## config.mk

```make
export PLATFORM = ihp-sg13g2
export DESIGN_NAME = trng_health_packer
export DESIGN_NICKNAME = d
export VERILOG_FILES = /design/src/rtl/trng_pkg.sv /design/src/rtl/trng_byte_packer.sv /design/src/rtl/trng_health_packer.sv
export SDC_FILE = /design/constraint.sdc
export NUM_CORES = 1
export LEC_CHECK = 0
export BUFFER_PORTS_ARGS = -buffer_cell sg13g2_buf_2
export CORE_MARGIN = 22
export CORE_UTILIZATION = 28
export DETAILED_ROUTE_END_ITERATION = 16
export GPL_TIMING_DRIVEN = 0
export PLACE_DENSITY = 0.43
export RECOVER_POWER = 25
export SLEW_MARGIN = 5
export SYNTH_ARGS = -nofsm -noshare
export SYNTH_HDL_FRONTEND = slang
export SYNTH_SLANG_ARGS = --single-unit
```

## constraint.sdc

```tcl
create_clock -name clk -period 1.55 [get_ports clk]
set_input_delay 0 -clock clk [delete_from_list [all_inputs] [get_ports clk]]
set_output_delay 0 -clock clk [all_outputs]
set_load 0.02 [all_outputs]
```

## src/rtl/trng_pkg.sv

```systemverilog
// Shared types and constants for the TRNG health-test and byte-packing block.
package trng_pkg;

  typedef enum logic [1:0] {
    IDLE    = 2'd0,
    STARTUP = 2'd1,
    RUN     = 2'd2,
    FAIL    = 2'd3
  } trng_state_e;

  localparam logic [1:0] FAIL_NONE = 2'b00;
  localparam logic [1:0] FAIL_RCT  = 2'b01;
  localparam logic [1:0] FAIL_APT  = 2'b10;
  localparam logic [1:0] FAIL_BOTH = 2'b11;

  localparam int DEF_STARTUP_BITS = 1024;
  localparam int DEF_RCT_CUTOFF   = 32;
  localparam int DEF_APT_WINDOW   = 512;
  localparam int DEF_APT_CUTOFF   = 410;

  // Map the two per-bit test verdicts onto the reported failure cause.
  function automatic logic [1:0] encode_fail(input logic rct, input logic apt);
    logic [1:0] code;
    case ({apt, rct})
      2'b01:   code = FAIL_RCT;
      2'b10:   code = FAIL_APT;
      2'b11:   code = FAIL_BOTH;
      default: code = FAIL_NONE;
    endcase
    return code;
  endfunction

endpackage

```

## src/rtl/trng_byte_packer.sv

```systemverilog
// Packs accepted random bits LSB-first into bytes and presents them on a
// valid/ready port; a completed byte that cannot be stored sets a sticky flag.
module trng_byte_packer
  import trng_pkg::*;
(
  input  logic       clk,
  input  logic       rst_n,
  input  logic       shift_en,
  input  logic       bit_in,
  input  logic       flush,
  input  logic       clear_ovf,
  input  logic       byte_ready,
  output logic [7:0] byte_out,
  output logic       byte_valid,
  output logic       overflow
);

  logic [7:0] shift_r;
  logic [2:0] bit_cnt_r;
  logic [7:0] byte_r;
  logic       valid_r;
  logic       ovf_r;

  logic [7:0] full_s;
  logic       complete_s;
  logic       accept_s;
  logic       load_s;

  // Assemble the byte including the current bit and decide whether it can be stored.
  always_comb begin
    full_s            = shift_r;
    full_s[bit_cnt_r] = bit_in;
    complete_s        = shift_en && (bit_cnt_r == 3'd7);
    accept_s          = valid_r && byte_ready;
    load_s            = complete_s && (!valid_r || byte_ready);
  end

  // Partial-byte shift register and bit position; discarded whenever packing is inactive.
  always_ff @(posedge clk or posedge rst_n) begin
    if (rst_n) begin
      shift_r   <= 8'h00;
      bit_cnt_r <= 3'd0;
    end else if (flush) begin
      shift_r   <= 8'h00;
      bit_cnt_r <= 3'd0;
    end else if (complete_s) begin
      shift_r   <= 8'h00;
      bit_cnt_r <= 3'd0;
    end else if (shift_en) begin
      shift_r   <= full_s;
      bit_cnt_r <= bit_cnt_r + 3'd1;
    end else begin
      shift_r   <= shift_r;
      bit_cnt_r <= bit_cnt_r;
    end
  end

  // Output holding register: a new byte may replace one that is accepted this cycle.
  always_ff @(posedge clk or posedge rst_n) begin
    if (rst_n) begin
      byte_r  <= 8'h00;
      valid_r <= 1'b0;
    end else if (load_s) begin
      byte_r  <= full_s;
      valid_r <= 1'b1;
    end else if (accept_s) begin
      byte_r  <= byte_r;
      valid_r <= 1'b0;
    end else begin
      byte_r  <= byte_r;
      valid_r <= valid_r;
    end
  end

  // Sticky drop flag; a new drop outranks a simultaneous clear.
  always_ff @(posedge clk or posedge rst_n) begin
    if (rst_n) begin
      ovf_r <= 1'b0;
    end else if (complete_s && !load_s) begin
      ovf_r <= 1'b1;
    end else if (clear_ovf) begin
      ovf_r <= 1'b0;
    end else begin
      ovf_r <= ovf_r;
    end
  end

  assign byte_out   = byte_r;
  assign byte_valid = valid_r;
  assign overflow   = ovf_r;

endmodule

```

## src/rtl/trng_health_packer.sv

```systemverilog
// Continuous repetition-count and adaptive-proportion health tests on the
// random bit stream, with startup qualification and a sticky failure state.
module trng_health_packer
  import trng_pkg::*;
#(
  parameter int STARTUP_BITS = DEF_STARTUP_BITS,
  parameter int RCT_CUTOFF   = DEF_RCT_CUTOFF,
  parameter int APT_WINDOW   = DEF_APT_WINDOW,
  parameter int APT_CUTOFF   = DEF_APT_CUTOFF
) (
  input  logic       clk,
  input  logic       rst_n,
  input  logic       enable,
  input  logic       bit_in,
  input  logic       bit_valid,
  input  logic       clear_fail,
  output logic [7:0] byte_out,
  output logic       byte_valid,
  input  logic       byte_ready,
  output logic       health_fail,
  output logic [1:0] fail_code,
  output logic       overflow,
  output logic [1:0] state_o
);

  localparam int RW  = $clog2(RCT_CUTOFF + 1);
  localparam int AMW = $clog2(APT_CUTOFF + 1);
  localparam int AWW = $clog2(APT_WINDOW + 1);
  localparam int SW  = $clog2(STARTUP_BITS + 1);

  trng_state_e    state_r, state_n;
  logic [1:0]     fail_code_r, fail_code_n;
  logic           health_fail_r;

  logic [RW-1:0]  run_cnt_r, run_cnt_c;
  logic           prev_bit_r;
  logic           ref_bit_r, ref_bit_c;
  logic [AMW-1:0] match_cnt_r, match_cnt_c;
  logic [AWW-1:0] win_cnt_r, win_cnt_c;
  logic [SW-1:0]  startup_cnt_r;

  logic active_s, testing_s, new_win_s;
  logic rct_fail_s, apt_fail_s, any_fail_s, startup_done_s, keep_s, shift_en_s;

  // Evaluate both health tests on the incoming bit and derive the next counter values.
  always_comb begin
    active_s  = (state_r == STARTUP) || (state_r == RUN);
    testing_s = active_s && bit_valid;
    run_cnt_c = RW'(1);
    if ((run_cnt_r != '0) && (bit_in == prev_bit_r)) begin
      run_cnt_c = run_cnt_r + RW'(1);
    end else begin
      run_cnt_c = RW'(1);
    end
    new_win_s   = (win_cnt_r == '0) || (win_cnt_r == AWW'(APT_WINDOW));
    ref_bit_c   = ref_bit_r;
    match_cnt_c = match_cnt_r;
    win_cnt_c   = win_cnt_r;
    if (new_win_s) begin
      ref_bit_c   = bit_in;
      match_cnt_c = AMW'(1);
      win_cnt_c   = AWW'(1);
    end else if (bit_in == ref_bit_r) begin
      match_cnt_c = match_cnt_r + AMW'(1);
      win_cnt_c   = win_cnt_r + AWW'(1);
    end else begin
      win_cnt_c   = win_cnt_r + AWW'(1);
    end
    rct_fail_s     = testing_s && (run_cnt_c == RW'(RCT_CUTOFF));
    apt_fail_s     = testing_s && (match_cnt_c == AMW'(APT_CUTOFF));
    any_fail_s     = rct_fail_s || apt_fail_s;
    startup_done_s = testing_s && !any_fail_s && (startup_cnt_r == SW'(STARTUP_BITS - 1));
  end

  // Next-state and failure-cause logic; a failure outranks enable dropping.
  always_comb begin
    state_n     = state_r;
    fail_code_n = fail_code_r;
    case (state_r)
      IDLE: begin
        if (enable) state_n = STARTUP;
        else        state_n = IDLE;
      end
      STARTUP: begin
        if (any_fail_s) begin
          state_n     = FAIL;
          fail_code_n = encode_fail(rct_fail_s, apt_fail_s);
        end else if (!enable)      state_n = IDLE;
        else if (startup_done_s)   state_n = RUN;
        else                       state_n = STARTUP;
      end
      RUN: begin
        if (any_fail_s) begin
          state_n     = FAIL;
          fail_code_n = encode_fail(rct_fail_s, apt_fail_s);
        end else if (!enable) state_n = IDLE;
        else                  state_n = RUN;
      end
      FAIL: begin
        if (clear_fail) begin
          state_n     = IDLE;
          fail_code_n = FAIL_NONE;
        end else begin
          state_n     = FAIL;
        end
      end
      default: begin
        state_n     = IDLE;
        fail_code_n = FAIL_NONE;
      end
    endcase
  end

  // State register and the registered status outputs derived from the next state.
  always_ff @(posedge clk or posedge rst_n) begin
    if (rst_n) begin
      state_r       <= IDLE;
      fail_code_r   <= FAIL_NONE;
      health_fail_r <= 1'b0;
    end else begin
      state_r       <= state_n;
      fail_code_r   <= fail_code_n;
      health_fail_r <= (state_n == FAIL);
    end
  end

  assign keep_s = active_s && (state_n != IDLE);

  // Test counters: cleared outside STARTUP/RUN and when leaving to IDLE.
  always_ff @(posedge clk or posedge rst_n) begin
    if (rst_n) begin
      run_cnt_r     <= '0;
      prev_bit_r    <= 1'b0;
      ref_bit_r     <= 1'b0;
      match_cnt_r   <= '0;
      win_cnt_r     <= '0;
      startup_cnt_r <= '0;
    end else if (!keep_s) begin
      run_cnt_r     <= '0;
      prev_bit_r    <= 1'b0;
      ref_bit_r     <= 1'b0;
      match_cnt_r   <= '0;
      win_cnt_r     <= '0;
      startup_cnt_r <= '0;
    end else if (testing_s) begin
      run_cnt_r     <= run_cnt_c;
      prev_bit_r    <= bit_in;
      ref_bit_r     <= ref_bit_c;
      match_cnt_r   <= match_cnt_c;
      win_cnt_r     <= win_cnt_c;
      startup_cnt_r <= (state_r == STARTUP) ? (startup_cnt_r + SW'(1)) : startup_cnt_r;
    end else begin
      run_cnt_r     <= run_cnt_r;
      prev_bit_r    <= prev_bit_r;
      ref_bit_r     <= ref_bit_r;
      match_cnt_r   <= match_cnt_r;
      win_cnt_r     <= win_cnt_r;
      startup_cnt_r <= startup_cnt_r;
    end
  end

  // Only bits that pass in RUN with enable still high are packed.
  assign shift_en_s = (state_r == RUN) && bit_valid && enable && !any_fail_s;

  trng_byte_packer u_packer (
    .clk        (clk),
    .rst_n      (rst_n),
    .shift_en   (shift_en_s),
    .bit_in     (bit_in),
    .flush      (state_r != RUN),
    .clear_ovf  (clear_fail),
    .byte_ready (byte_ready),
    .byte_out   (byte_out),
    .byte_valid (byte_valid),
    .overflow   (overflow)
  );

  assign state_o     = state_r;
  assign fail_code   = fail_code_r;
  assign health_fail = health_fail_r;

endmodule

```

# Yosys cells after proc, flatten, opt, wreduce, memory -nomap -nowiden
# Cells that the tools add are included.
[totals]
word_cells = 118
output_inout_bits = 15
register_bits = 64
input_bits = 7
[classes]
reduce_logical = 34
add_sub_neg = 5
n_lt_le_gt_ge = 2
eq_ne = 20
mux = 43
[op_table]
columns = ["op", "n"]
rows = [
  ["two-way mux 9 bit", 4],
  ["two-way mux 11 bit", 3],
  ["two-way mux 10 bit", 3],
  ["two-way mux 8 bit", 3],
  ["two-way mux 6 bit", 3],
  ["two-way mux 2 bit", 8],
  ["logical AND 1 bit", 15],
  ["adder 11 x 1 -> 11 bit (second input constant)", 1],
  ["equality test 11 x 10 -> 1 bit (second input constant)", 1],
  ["two-way mux 1 bit", 11],
  ["adder 10 x 1 -> 10 bit (second input constant)", 1],
  ["equality test 10 bit (second input constant)", 1],
  ["equality test 2 bit (second input constant)", 5],
  ["zero test 10 bit", 1],
  ["adder 9 x 1 -> 9 bit (second input constant)", 1],
  ["equality test 9 bit (second input constant)", 1],
  ["two-way mux 3 bit", 3],
  ["bitwise mux 8 bit", 1],
  ["inequality test 2 bit (second input constant)", 4],
  ["case mux 2 bit (4 select lines)", 1],
  ["nonzero test 2 bit", 4],
  ["adder 6 x 1 -> 6 bit (second input constant)", 1],
  ["equality test 6 bit (second input constant)", 1],
  ["case mux 2 bit (3 select lines)", 1],
  ["17 further kinds", 26],
]

# Depth between registers and ports, before layout
# Gate-level depths: netlist of run 1.
[depth]
depth_word = 17
mapped_depth = 9
depth_no_buf = 8

# Modules after synthesis
# A second synthesis of run 1 with hierarchy kept.
[hier_totals]
hier_cells = 374
hier_area_um2 = 6152.1
[by_module_without_submodules]
columns = ["mod", "area_per_inst_um2", "seq_area_each_um2", "n_inst", "cells_per_inst"]
rows = [
  ["trng_health_packer", 4432.2, 2057.5, 1, 293],
  ["trng_byte_packer", 1719.9, 979.8, 1, 81],
]

# Worst setup path before layout of run 1
# OpenSTA, ideal clock, no wires.
[synth_timing]
path_type = "register to register"
start = "register match_cnt_r[3]"
end = "register startup_cnt_r[8]"
path_stages_with_launch = 9
period_less_slack_ns = 1.595
slack_ns = -0.045
arrival_ns = 1.478
required_ns = 1.433
n_path_buf = 1
setup_time_ns = 0.117
path_cell_list = "dfrbpq_1 -> and4_1 -> nand4_1 -> mux2_1 -> nand4_1 -> a22oi_1 -> buf_2 -> a21o_1 -> a21o_1"
[synth_between]
elab_chain_cells = 17
word_cells_on_any_way = 20
cone_classes = "1 x add/sub; 3 x eq/ne; 8 x mux; 8 x reduce/logical"
[synth_lines]
columns = ["item", "line_no", "source"]
rows = [
  ["start: declaration", "trng_health_packer.sv:38", "logic [AMW-1:0] match_cnt_r, match_cnt_c;"],
  ["start signal: assignment", "trng_health_packer.sv:149", "match_cnt_r <= match_cnt_c;"],
  ["start signal: assignment", "trng_health_packer.sv:156", "match_cnt_r <= match_cnt_r;"],
  ["adder 9 x 1 -> 9 bit", "trng_health_packer.sv:64", "match_cnt_c = match_cnt_r + AMW'(1);"],
  ["two-way mux 9 bit (*)", "trng_health_packer.sv:63", "end else if (bit_in == ref_bit_r) begin"],
  ["two-way mux 9 bit (*)", "trng_health_packer.sv:59", "if (new_win_s) begin"],
  ["equality test 9 bit (*)", "trng_health_packer.sv:70", "apt_fail_s = testing_s && (match_cnt_c == AMW'(APT_CUTOFF));"],
  ["logical AND 1 bit (*)", "trng_health_packer.sv:70", ""],
  ["logical OR 1 bit (*)", "trng_health_packer.sv:71", "any_fail_s = rct_fail_s || apt_fail_s;"],
  ["zero test 1 bit", "trng_health_packer.sv:72", "startup_done_s = testing_s && !any_fail_s && (startup_cnt_r == SW'(STARTUP_BITS - 1));"],
  ["logical AND 1 bit (2 in a row)", "trng_health_packer.sv:72", ""],
  ["two-way mux 2 bit", "trng_health_packer.sv:89", "else if (startup_done_s) state_n = RUN;"],
  ["two-way mux 2 bit", "trng_health_packer.sv:88", "end else if (!enable) state_n = IDLE;"],
  ["two-way mux 2 bit", "trng_health_packer.sv:85", "if (any_fail_s) begin"],
  ["case mux 2 bit (4 select lines) (*)", "trng_health_packer.sv:79", "case (state_r)"],
  ["nonzero test 2 bit (*)", "trng_health_packer.sv:127", "assign keep_s = active_s && (state_n != IDLE);"],
  ["logical AND 1 bit (*)", "trng_health_packer.sv:127", ""],
  ["inequality test 2 x 1 -> 1 bit (no source line) / inequality test 2 bit (equally long branches)", "n/a", ""],
  ["AND reduction 2 bit (no source line)", "n/a", ""],
  ["end signal: assignment", "trng_health_packer.sv:151", "startup_cnt_r <= (state_r == STARTUP) ? (startup_cnt_r + SW'(1)) : startup_cnt_r;"],
  ["end signal: assignment", "trng_health_packer.sv:158", "startup_cnt_r <= startup_cnt_r;"],
  ["end: declaration", "trng_health_packer.sv:40", "logic [SW-1:0] startup_cnt_r;"],
]
# Mark *: on every way between the ends. The rest lies on a longest branch, timed or not.
# A chain may end at the register's enable or synchronous reset.

# Final worst setup path of run 1
[layout_timing]
start = "register ref_bit_r"
end = "register startup_cnt_r[3]"
[layout_between]
elab_chain_cells = 17
word_cells_on_any_way = 20
cone_classes = "4 x eq/ne; 8 x mux; 8 x reduce/logical"
[layout_lines]
columns = ["item", "line_no", "source"]
rows = [
  ["start: declaration", "trng_health_packer.sv:37", "logic ref_bit_r, ref_bit_c;"],
  ["start signal: assignment", "trng_health_packer.sv:148", "ref_bit_r <= ref_bit_c;"],
  ["start signal: assignment", "trng_health_packer.sv:155", "ref_bit_r <= ref_bit_r;"],
  ["equality test 1 bit (*)", "trng_health_packer.sv:63", ""],
  ["two-way mux 9 bit (*)", "trng_health_packer.sv:63", ""],
  ["two-way mux 9 bit (*)", "trng_health_packer.sv:59", ""],
  ["equality test 9 bit (*)", "trng_health_packer.sv:70", ""],
  ["logical AND 1 bit (*)", "trng_health_packer.sv:70", ""],
  ["logical OR 1 bit (*)", "trng_health_packer.sv:71", ""],
  ["zero test 1 bit", "trng_health_packer.sv:72", ""],
  ["logical AND 1 bit (2 in a row)", "trng_health_packer.sv:72", ""],
  ["two-way mux 2 bit", "trng_health_packer.sv:89", ""],
  ["two-way mux 2 bit", "trng_health_packer.sv:88", ""],
  ["two-way mux 2 bit", "trng_health_packer.sv:85", ""],
  ["case mux 2 bit (4 select lines) (*)", "trng_health_packer.sv:79", ""],
  ["nonzero test 2 bit (*)", "trng_health_packer.sv:127", ""],
  ["logical AND 1 bit (*)", "trng_health_packer.sv:127", ""],
  ["inequality test 2 x 1 -> 1 bit (no source line) / inequality test 2 bit (equally long branches)", "n/a", ""],
  ["AND reduction 2 bit (no source line)", "n/a", ""],
]
# Marked as above.

==> results_dict.tcl, run 1 <==
set metrics [dict create \
    yosysSeqAreaShare 0.512 \
    dp_hpwl_um 8110 \
    drc_errors 0 \
    core_um2 21000 \
    hold_path_class "input port to flip-flop" \
    drtIter0Drc 145 \
    ys.flop_type "dfrbpq_1" \
    end_kind "flip-flop" \
    vias 2821 \
    arrival_ps 1850 \
    drv_cap 0 \
    finalWirelength_um 12100 \
    synth_common_cells "dfrbpq_1, nor2_1, o21ai_1" \
    drtAntennaViolNets 0 \
    syn_avg_cell_area_um2 17.2 \
    post-route-min-period_ps 1670 \
    synth_top_cells_by_area "dfrbpq_1, mux2_1, o21ai_1, nor2_1, nand2_1" \
    via_per_inst 6.09 \
    clock_path_buffers 2 \
    die_x_um 191 \
    skew_ps 32.9 \
    io_pins 22 \
    num_antenna_cells 0 \
    syn_nets 357 \
    fin_ws_ps -118 \
    worstRegToRegCells 12 \
    cts_tree "built" \
    start_util 0.287 \
    grt.overflow.total 0 \
    rr_endpoint "startup_cnt_r[3]" \
    synth.most_common_cell "dfrbpq_1" \
    wl_per_cell_um 26.1 \
    synth_top_area_share 0.512 \
    synth-seq-cells 63 \
    hold_viol 0 \
    endpoint "startup_cnt_r[3]" \
    ys_warn_count 1 \
    syn2layout_area_growth_pct 35.1 \
    p_leak_nw 866 \
    final_nets 471 \
    dieArea_um2 36400 \
    drive_gt1_frac 0.244 \
    total_power_w 0.00459 \
    maxSlewViolCount 0 \
    synth_cell_types 32 \
    status "finished with violations" \
    critical_path.max_fanout 8 \
    finalSetupTns_ps -2400 \
    gp_congestion 0.460 \
    cts.htree.levels 4 \
    crit_start "ref_bit_r" \
    clk_latency_ps 310 \
    crit_type "flip-flop to flip-flop" \
    regToRegSetupSlack_ps -120 \
    cts_root_buf "buf_8" \
    ir_worst_vdd_v 0.00889 \
    drv_fanout 1 \
    synth.largest_area_cell "dfrbpq_1" \
    r2r_start "ref_bit_r" \
    clkSinkCount 63 \
    netlist_instances 350 \
    grt_pass1_wl_um 18900 \
    worst_slew_pin_slew_ps 265 \
    tap_cells 0 \
    grt_pass1_vias 2914 \
    antenna_found_initial 0 \
    violations "fanout limit, setup timing" \
    grt_max_degree 17 \
    finalSetupViolCount 41 \
    cts-buffers-inserted 17 \
    relSlewSlack 0.894 \
    row_count 38 \
    grt_usage 0.0460 \
    netlist_area_um2 6030 \
    clk_pin_slew_ps 30 \
    power-per-cell-area_nw_per_um2 563 \
    die_h_um 191 \
    critPathLaunchType "flip-flop" \
    io_buffer_count 21 \
    hold_ws_ps 56.9 \
    dr.pass1.iters 4 \
    rsz0062_at_grt "yes" \
    crit_required_ps 1730 \
    fmax_mhz 600 \
    period_share 1.08 \
]
[cell families after synthesis]
family / count (synthesis) / share of synthesized area
and+or+nand+nor: 148 / 0.225
AOI/OAI and AO/OA: 71 / 0.120
xor gates and xnor gates: 17 / 0.0409
buffers and inverters: 27 / 0.0295
muxes: 24 / 0.0722
DFF: 63 / 0.512
[cells in the final DEF (no fill, tap or decap), types with 7 or more instances in the layout]
cell	netlist	final
nor2_1	32	13
inv_1	15	16
nand2b_1	13	13
buf_2	5	31
o21ai_1	30	30
nand2_1	25	24
nor3_1	14	7
nand3_1	12	12
nor3_2	0	7
nor2_2	2	21
nor2b_1	11	11
a22oi_1	9	9
buf_8	0	11
dfrbpq_2	0	7
nand4_1	7	7
a21oi_1	16	11
a21o_1	13	13
mux2_1	24	24
buf_16	0	23
dfrbpq_1	63	56
buf_1	7	57
xnor2_1	12	12
[area by class of cell]
class,count,area (um^2)
clock inverters,1,5.44
clock buffers,17,749
fillers,1304,12900
flip-flops and latches,63,3100
plain buffers,11,191
multi-input cells,260,2930
inverters,15,81.6
repair buffers,96,1090
[how the worst min path moves through the flow]
stage,slack (ps),depth (start not counted),to,startpoint
2_1_floorplan,120,2,u_packer.overflow,clear_fail
6_report,60,4,u_packer.shift_r[3],bit_in
3_3_place_gp,220,3,u_packer.overflow,clear_fail
5_1_grt,10,4,run_cnt_r[2],bit_in
3_5_place_dp,220,3,u_packer.byte_valid,byte_ready
4_1_cts,60,4,run_cnt_r[2],bit_in
[metal layers]
layer / vias up / routed length [um] / track usage
Metal1: 1507 / - / -
Metal2: 1280 / 6780 / 0.116
Metal3: 34 / 5140 / 0.0725
Metal4: 0 / 166 / 0
Metal5: - / 0 / 0
[per-stage QoR]
| step | std cells | setup slack (ps) | cell area, um^2 | utilization |
|---|---|---|---|---|
| 2_1_floorplan | 350 | -37.1 | 6040 | - |
| 3_3_place_gp | 371 | -466 | 6230 | 0.296 |
| 3_5_place_dp | 393 | -728 | 6390 | 0.304 |
| 4_1_cts | 442 | -112 | 7850 | 0.373 |
| 5_1_grt | 463 | -207 | 8140 | 0.387 |
| 6_report | 463 | -118 | 8140 | 0.387 |
[worst max-delay path, stage by stage, from the launching register on]
cell	delay, ps
dfrbpq_2	190
xnor2_1	120
buf_1	120
mux2_1	180
nor3_2	120
nand4_1	160
buf_2	140
a22oi_1	110
buf_2	120
buf_2	90
buf_8	80
a21o_1	70
a21o_1	100
[sequential cells by signal, indices dropped and copies added, names as in the netlist]
name / count
u_packer.shift_r: 8
prev_bit_r: 1
u_packer.byte_out: 8
state_o: 2
ref_bit_r: 1
match_cnt_r: 9
u_packer.byte_valid: 1
health_fail: 1
u_packer.bit_cnt_r: 3
startup_cnt_r: 11
u_packer.overflow: 1
win_cnt_r: 9
run_cnt_r: 6
fail_code: 2
[what timing repair did]
action	4_1_cts	5_1_grt
pin swaps	27	25
endpoints found under the setup margin	55	53
gates resized for setup	62	25
hold endpoints to repair	2	0
setup buffers	29	23
hold buffers	2	0
[where the power goes]
group          switching, W  internal, W  total, W
Clock              0.000597      0.00154   0.00214
Combinational      0.000115     0.000109  0.000225
Sequential       0.00000751      0.00221   0.00222
(Power assumes the default switching activity.)
==> run 2, diff against run 1 <==
--- a/config.mk
+++ b/config.mk
@@ -15,4 +15,5 @@
 export SLEW_MARGIN = 5
 export SYNTH_ARGS = -nofsm -noshare
 export SYNTH_HDL_FRONTEND = slang
+export SYNTH_HIERARCHICAL = 1
 export SYNTH_SLANG_ARGS = --single-unit
==> run 2 against run 1 <==
Effect of this change:
- the run still ends with fanout limit, setup timing unresolved
- sequential cell count down 1
- setup slack worse by 100 ps
- cell count up 9.5%
- combinational power down 17%
- global-route usage up 0.18 points
- utilization down 0.95 points
- wire length up 5.7%
- critical path depth down 1
- clock power up 6%
- critical endpoint is now u_packer/byte_out[5]
==> results_dict.tcl, run 2 <==
set metrics [dict create \
    use_metal4 0.000122 \
    drv_fanout 1 \
    end_kind "flip-flop" \
    drtAntennaViolNets 0 \
    io_pins 22 \
    synth.most_common_cell "dfrbpq_1" \
    core_um2 21800 \
    layout_commonest_cell "buf_1" \
    drc_errors 0 \
    netlist_instances 374 \
    finalSetupViolCount 52 \
    clkSinkCount 62 \
    via_per_inst 6.10 \
    dp_hpwl_um 8690 \
    ys.flop_type "dfrbpq_1" \
    seqPwrFrac 0.471 \
    pwr-share-clk 0.489 \
    clock_path_buffers 2 \
    rsz0062_at_grt "yes" \
    top_usage_layer "Metal2" \
    largest_reg_flops 11 \
    drtIter0Drc 142 \
    syn_avg_cell_area_um2 16.5 \
    use_metal3 0.0782 \
    grt_use_metal2 0.117 \
    fmax_mhz 566 \
    power-per-cell-area_nw_per_um2 562 \
    layout_common_cells "buf_1, dfrbpq_1, nor2_1" \
    synth.largest_area_cell "dfrbpq_1" \
    critPathLaunchType "flip-flop" \
    maxSlewViolCount 0 \
    crit_type "flip-flop to flip-flop" \
    grt_pass1_wl_um 19900 \
    cts_root_buf "buf_8" \
    share_comb_of_total_power 0.040 \
    ys_warn_count 4 \
    finalWirelength_um 12800 \
    num_antenna_cells 0 \
    post-route-min-period_ps 1770 \
    gp_congestion 0.472 \
    cts-buffers-inserted 17 \
    synth_top_cells_by_area "dfrbpq_1, nor2_1, mux2_1, o21ai_1, nand3_1" \
    final_core_util 0.378 \
    syn_nets 381 \
    clk_latency_ps 290 \
    start_util 0.282 \
    skew_ps 6.14 \
    dp_cells 418 \
    grt_usage 0.0478 \
    hold_viol 0 \
    antenna_found_initial 0 \
    yosysSeqAreaShare 0.494 \
    worst_slew_pin_slew_ps 295 \
    power.share.switching 0.159 \
    final_cells 507 \
    vias 3092 \
    clk_pin_slew_ps 30 \
    cts.htree.levels 4 \
    total_power_w 0.00463 \
    synth_top_area_share 0.494 \
    largestRegisters "startup_cnt_r x11, match_cnt_r x9, win_cnt_r x9" \
    relSlewSlack 0.882 \
    synth_cell_types 34 \
    hold_ws_ps 30.3 \
    status "finished with violations" \
    ir_worst_vdd_v 0.00560 \
    synth_common_cells "dfrbpq_1, nor2_1, nand2_1, o21ai_1, nand3_1" \
    hold_path_class "input port to flip-flop" \
    drive_gt1_frac 0.225 \
    violations "fanout limit, setup timing" \
    largest-register "startup_cnt_r" \
    dr.pass1.iters 4 \
    io_buffer_count 21 \
    grt_max_degree 17 \
    grt_pass1_vias 3170 \
    critical_path.max_fanout 8 \
    crit_required_ps 1730 \
    internal_power_w 0.00390 \
    tap_cells 0 \
    fin_ws_ps -218 \
    grt.overflow.total 0 \
    arrival_ps 1940 \
    p_leak_nw 897 \
    die_h_um 192 \
    row_count 39 \
    wl_per_cell_um 25.2 \
    syn2layout_area_growth_pct 33.8 \
    cts_tree "built" \
    p_switching_w 0.000735 \
    dieArea_um2 37000 \
    synth-seq-cells 62 \
    period_share 1.14 \
    final_nets 501 \
    netlist_area_um2 6150 \
    finalSetupTns_ps -5420 \
    die_x_um 192 \
    drv_cap 0 \
]
[run 2: metal layers]
| metal | routed length, um | vias up | part of all wire |
|---|---|---|---|
| Metal5 | 0 | - | 0 |
| Metal4 | 287 | 0 | 0.022 |
| Metal3 | 5670 | 53 | 0.44 |
| Metal2 | 6810 | 1427 | 0.53 |
| Metal1 | - | 1612 | - |
[run 2: logic make-up after synthesis]
logic type / after synthesis / synth area share
simple gates: 170 / 0.246
compound gates: 75 / 0.123
flops: 62 / 0.494
buf+inv: 33 / 0.0478
xor+xnor: 18 / 0.0425
mux: 16 / 0.0472
[run 2: cell type report]
class,count,area [um^2]
sequential,62,3060
multi-input combinational,279,2960
timing repair buffer,104,1090
buffer,9,161
fill,1409,13600
clock inverter,2,10.9
inverter,21,114
clock buffer,30,844
[run 2: power groups by stage]
stage | clock, W | combinational, W | sequential [W]
6_report | 0.00226 | 0.000187 | 0.00218
5_1_grt | 0.00239 | 0.000205 | 0.00218
3_3_place_gp | 0 | 0.000123 | 0.00220
3_5_place_dp | 0 | 0.000135 | 0.00220
2_1_floorplan | 0 | 0.0000796 | 0.00220
4_1_cts | 0.00231 | 0.000169 | 0.00218
[run 2: final timing paths]
check	start	to	slack, ps	cells past startpoint
max	match_cnt_r[2]	u_packer/byte_out[5]	-220	11
min in group asynchronous	rst_n	u_packer/shift_r[0]	120	3
min	bit_valid	startup_cnt_r[1]	30	4
min reg2reg	u_packer/overflow	u_packer/overflow	290	2
max in group asynchronous	rst_n	startup_cnt_r[0]	1070	4
max reg2reg	match_cnt_r[2]	u_packer/byte_out[5]	-220	11
[run 2: critical path, cell delays in order, from the launching register on]
cell      delay (ps)
dfrbpq_2         200
and4_1           180
buf_2             90
a21oi_2           50
nor4_2           170
or4_1            140
and2_2           110
and4_2           220
nand3_1          130
nor2b_2           90
buf_8            110
mux2_1           160
[run 2: what timing repair did]
action | 4_1_cts | 5_1_grt
pin swaps | 22 | 30
gates resized for setup | 46 | 32
setup buffers | 60 | 17
endpoints found under the hold margin | 4 | 0
hold buffers | 3 | 0
endpoints found under the setup margin | 62 | 58
[run 2: metrics by stage]
stage / cell area [um^2] / setup WS, ps
after floorplan: 6190 / -243
after global placement: 6380 / -747
after detailed placement: 6550 / -907
after CTS: 7990 / -225
after global routing: 8230 / -301
final: 8230 / -218
==> run 3, diff against run 2 <==
--- a/config.mk
+++ b/config.mk
@@ -10,7 +10,8 @@
 export CORE_UTILIZATION = 28
 export DETAILED_ROUTE_END_ITERATION = 16
 export GPL_TIMING_DRIVEN = 0
-export PLACE_DENSITY = 0.43
+export MAX_ROUTING_LAYER = Metal4
+export PLACE_DENSITY = 0.41
 export RECOVER_POWER = 25
 export SLEW_MARGIN = 5
 export SYNTH_ARGS = -nofsm -noshare
==> constraint.sdc (replaced) <==
create_clock -name clk -period 2.05 [get_ports clk]
set_input_delay 0 -clock clk [delete_from_list [all_inputs] [get_ports clk]]
set_output_delay 0 -clock clk [all_outputs]
set_load 0.02 [all_outputs]
==> run 3 against run 2 <==
Effect of this change:
- the run ends with fanout limit unresolved
- utilization down 2.8 points
- via count down 5.2%
- setup slack better by 240 ps
- sequential power down 24%
- register-to-register slack better by 240 ps
- sequential cell count unchanged
- die area unchanged
- wire length down 4.0%
- hold slack better by 1.8 ps
- design area down 7.5%
- cell count down 6.1%
- non-clock buffer count down 18
==> results_dict.tcl, run 3 (synthesized netlist as in run 2, its figures left out) <==
set metrics [dict create \
    tap_cells 0 \
    finalSetupViolCount 0 \
    ir_worst_vdd_v 0.0290 \
    cts.htree.levels 4 \
    core_um2 21800 \
    clk_pin_slew_ps 30 \
    die_h_um 192 \
    post-route-min-period_ps 2030 \
    grt_usage 0.0641 \
    drive_gt1_frac 0.0987 \
    p_switching_w 0.000533 \
    pwr-share-clk 0.479 \
    hold_start "bit_valid" \
    fmax_mhz 493 \
    grt_pass1_vias 2962 \
    largest_reg_flops 11 \
    end_kind "flip-flop" \
    die_x_um 192 \
    largestRegisters "startup_cnt_r x11, match_cnt_r x9, win_cnt_r x9" \
    internal_power_w 0.00286 \
    cts_tree "built" \
    share_comb_of_total_power 0.035 \
    arrival_ps 2200 \
    status "finished with violations" \
    via_per_inst 6.16 \
    final_core_util 0.349 \
    hold_depth 4 \
    finalWirelength_um 12300 \
    metal3WireLength_um 5230 \
    drv_fanout 1 \
    hold_viol 0 \
    dp_cells 417 \
    crit_required_ps 2220 \
    hold_path_class "input port to flip-flop" \
    io_buffer_count 21 \
    largest-register "startup_cnt_r" \
    critical_path.max_fanout 8 \
    skew_ps 11.2 \
    final_cells 476 \
    grt_max_degree 17 \
    wl_metal2_um 6770 \
    hold_ws_ps 32.1 \
    dieArea_um2 37000 \
    vias 2930 \
    worstRegToRegCells 21 \
    wl_metal4_um 267 \
    gp_congestion 0.574 \
    grt_pass1_wl_um 19100 \
    dpl_cell_area_um2 6500 \
    io_pins 22 \
    layout_common_cells "buf_1, dfrbpq_1, nor2_1" \
    grt.overflow.total 0 \
    violations "fanout limit" \
    clkSinkCount 62 \
    syn2layout_area_growth_pct 23.8 \
    r2r_start "state_o[1]" \
    relSlewSlack 0.854 \
    maxSlewViolCount 0 \
    critPathLaunchType "flip-flop" \
    final_cell_area_um2 7620 \
    dp_hpwl_um 8770 \
    drtAntennaViolNets 0 \
    crit_type "flip-flop to flip-flop" \
    antenna_found_initial 0 \
    cts-buffers-inserted 17 \
    regToRegSetupSlack_ps 20 \
    power-per-cell-area_nw_per_um2 445 \
    total_power_w 0.00339 \
    drv_cap 0 \
    seqPwrFrac 0.486 \
    wl_per_cell_um 25.8 \
    period_share 0.989 \
    worst_slew_pin_slew_ps 367 \
    clk_latency_ps 300 \
    drc_errors 0 \
    p_leak_nw 921 \
    cts_root_buf "buf_8" \
    hold_end "startup_cnt_r[1]" \
    drtIter0Drc 140 \
    start_util 0.282 \
    layout_commonest_cell "buf_1" \
    num_antenna_cells 0 \
    final_nets 483 \
    rr_endpoint "startup_cnt_r[8]" \
    power.share.switching 0.157 \
    dr.pass1.iters 4 \
    row_count 39 \
    clock_path_buffers 2 \
]
## run 3: cell types whose count changed in the layout (fill, tap and decap cells not counted), sizes merged
cell         previous run  this run
buf                   140       108
dlygate4sd3             3         4
## run 3: final cells by class
cell class	count	area (um^2)
buffer	11	172
clock buffer	17	749
fill	1442	14200
timing repair buffer	84	688
inverter	21	114
clock inverter	2	10.9
sequential	62	3040
multi-input combinational	279	2840
## run 3: repair_timing
item | CTS | global route
hold endpoints to repair | 5 | 0
setup endpoints to repair | 44 | 39
setup buffers | 9 | 28
hold buffers | 4 | 0
resized for setup | 8 | 6
pin swaps | 7 | 7
gates cloned | 0 | 0
## run 3: how the worst max path moves through the flow
stage	slack, ps	from	cells past startpoint	endpoint
4_1_cts	40	state_o[1]	13	u_packer/byte_out[2]
5_1_grt	-110	state_o[1]	21	startup_cnt_r[8]
6_report	20	state_o[1]	21	startup_cnt_r[8]
3_3_place_gp	-310	state_o[1]	10	u_packer/shift_r[1]
2_1_floorplan	120	ref_bit_r	11	u_packer/byte_out[0]
3_5_place_dp	-470	bit_in	14	u_packer/byte_out[4]
## run 3: per-stage QoR
step | setup slack [ps] | setup TNS [ps]
floorplan | 118 | 0
global placement | -313 | -4610
detailed placement | -470 | -10280
CTS | 35.1 | 0
global route | -108 | -375
finish | 22.0 | 0
## run 3: power groups by stage
stage                     registers (W)  clock network (W)  logic (W)
after global routing            0.00165            0.00172   0.000131
after floorplan                 0.00166                  0  0.0000592
after detailed placement        0.00166                  0   0.000101
after global placement          0.00166                  0  0.0000925
after CTS                       0.00165            0.00166   0.000109
final                           0.00165            0.00162   0.000119
## run 3: worst max-delay path, stage by stage (launching register included)
cell and delay (ps):
dfrbpq_1 190, buf_4 100, buf_4 110, xnor2_1 170
buf_1 120, buf_1 70, buf_1 70, buf_1 60
buf_1 70, buf_1 80, buf_1 60, buf_1 70
buf_1 80, buf_1 70, buf_1 70, buf_1 70
buf_1 70, buf_1 60, buf_1 70, a21oi_1 40
o21ai_1 130, a21oi_2 70
## run 3: per-layer routing
layer,part of all wire,GRT usage
Metal4,0.022,0
Metal5,0,-
Metal3,0.43,0.0711
Metal2,0.55,0.119
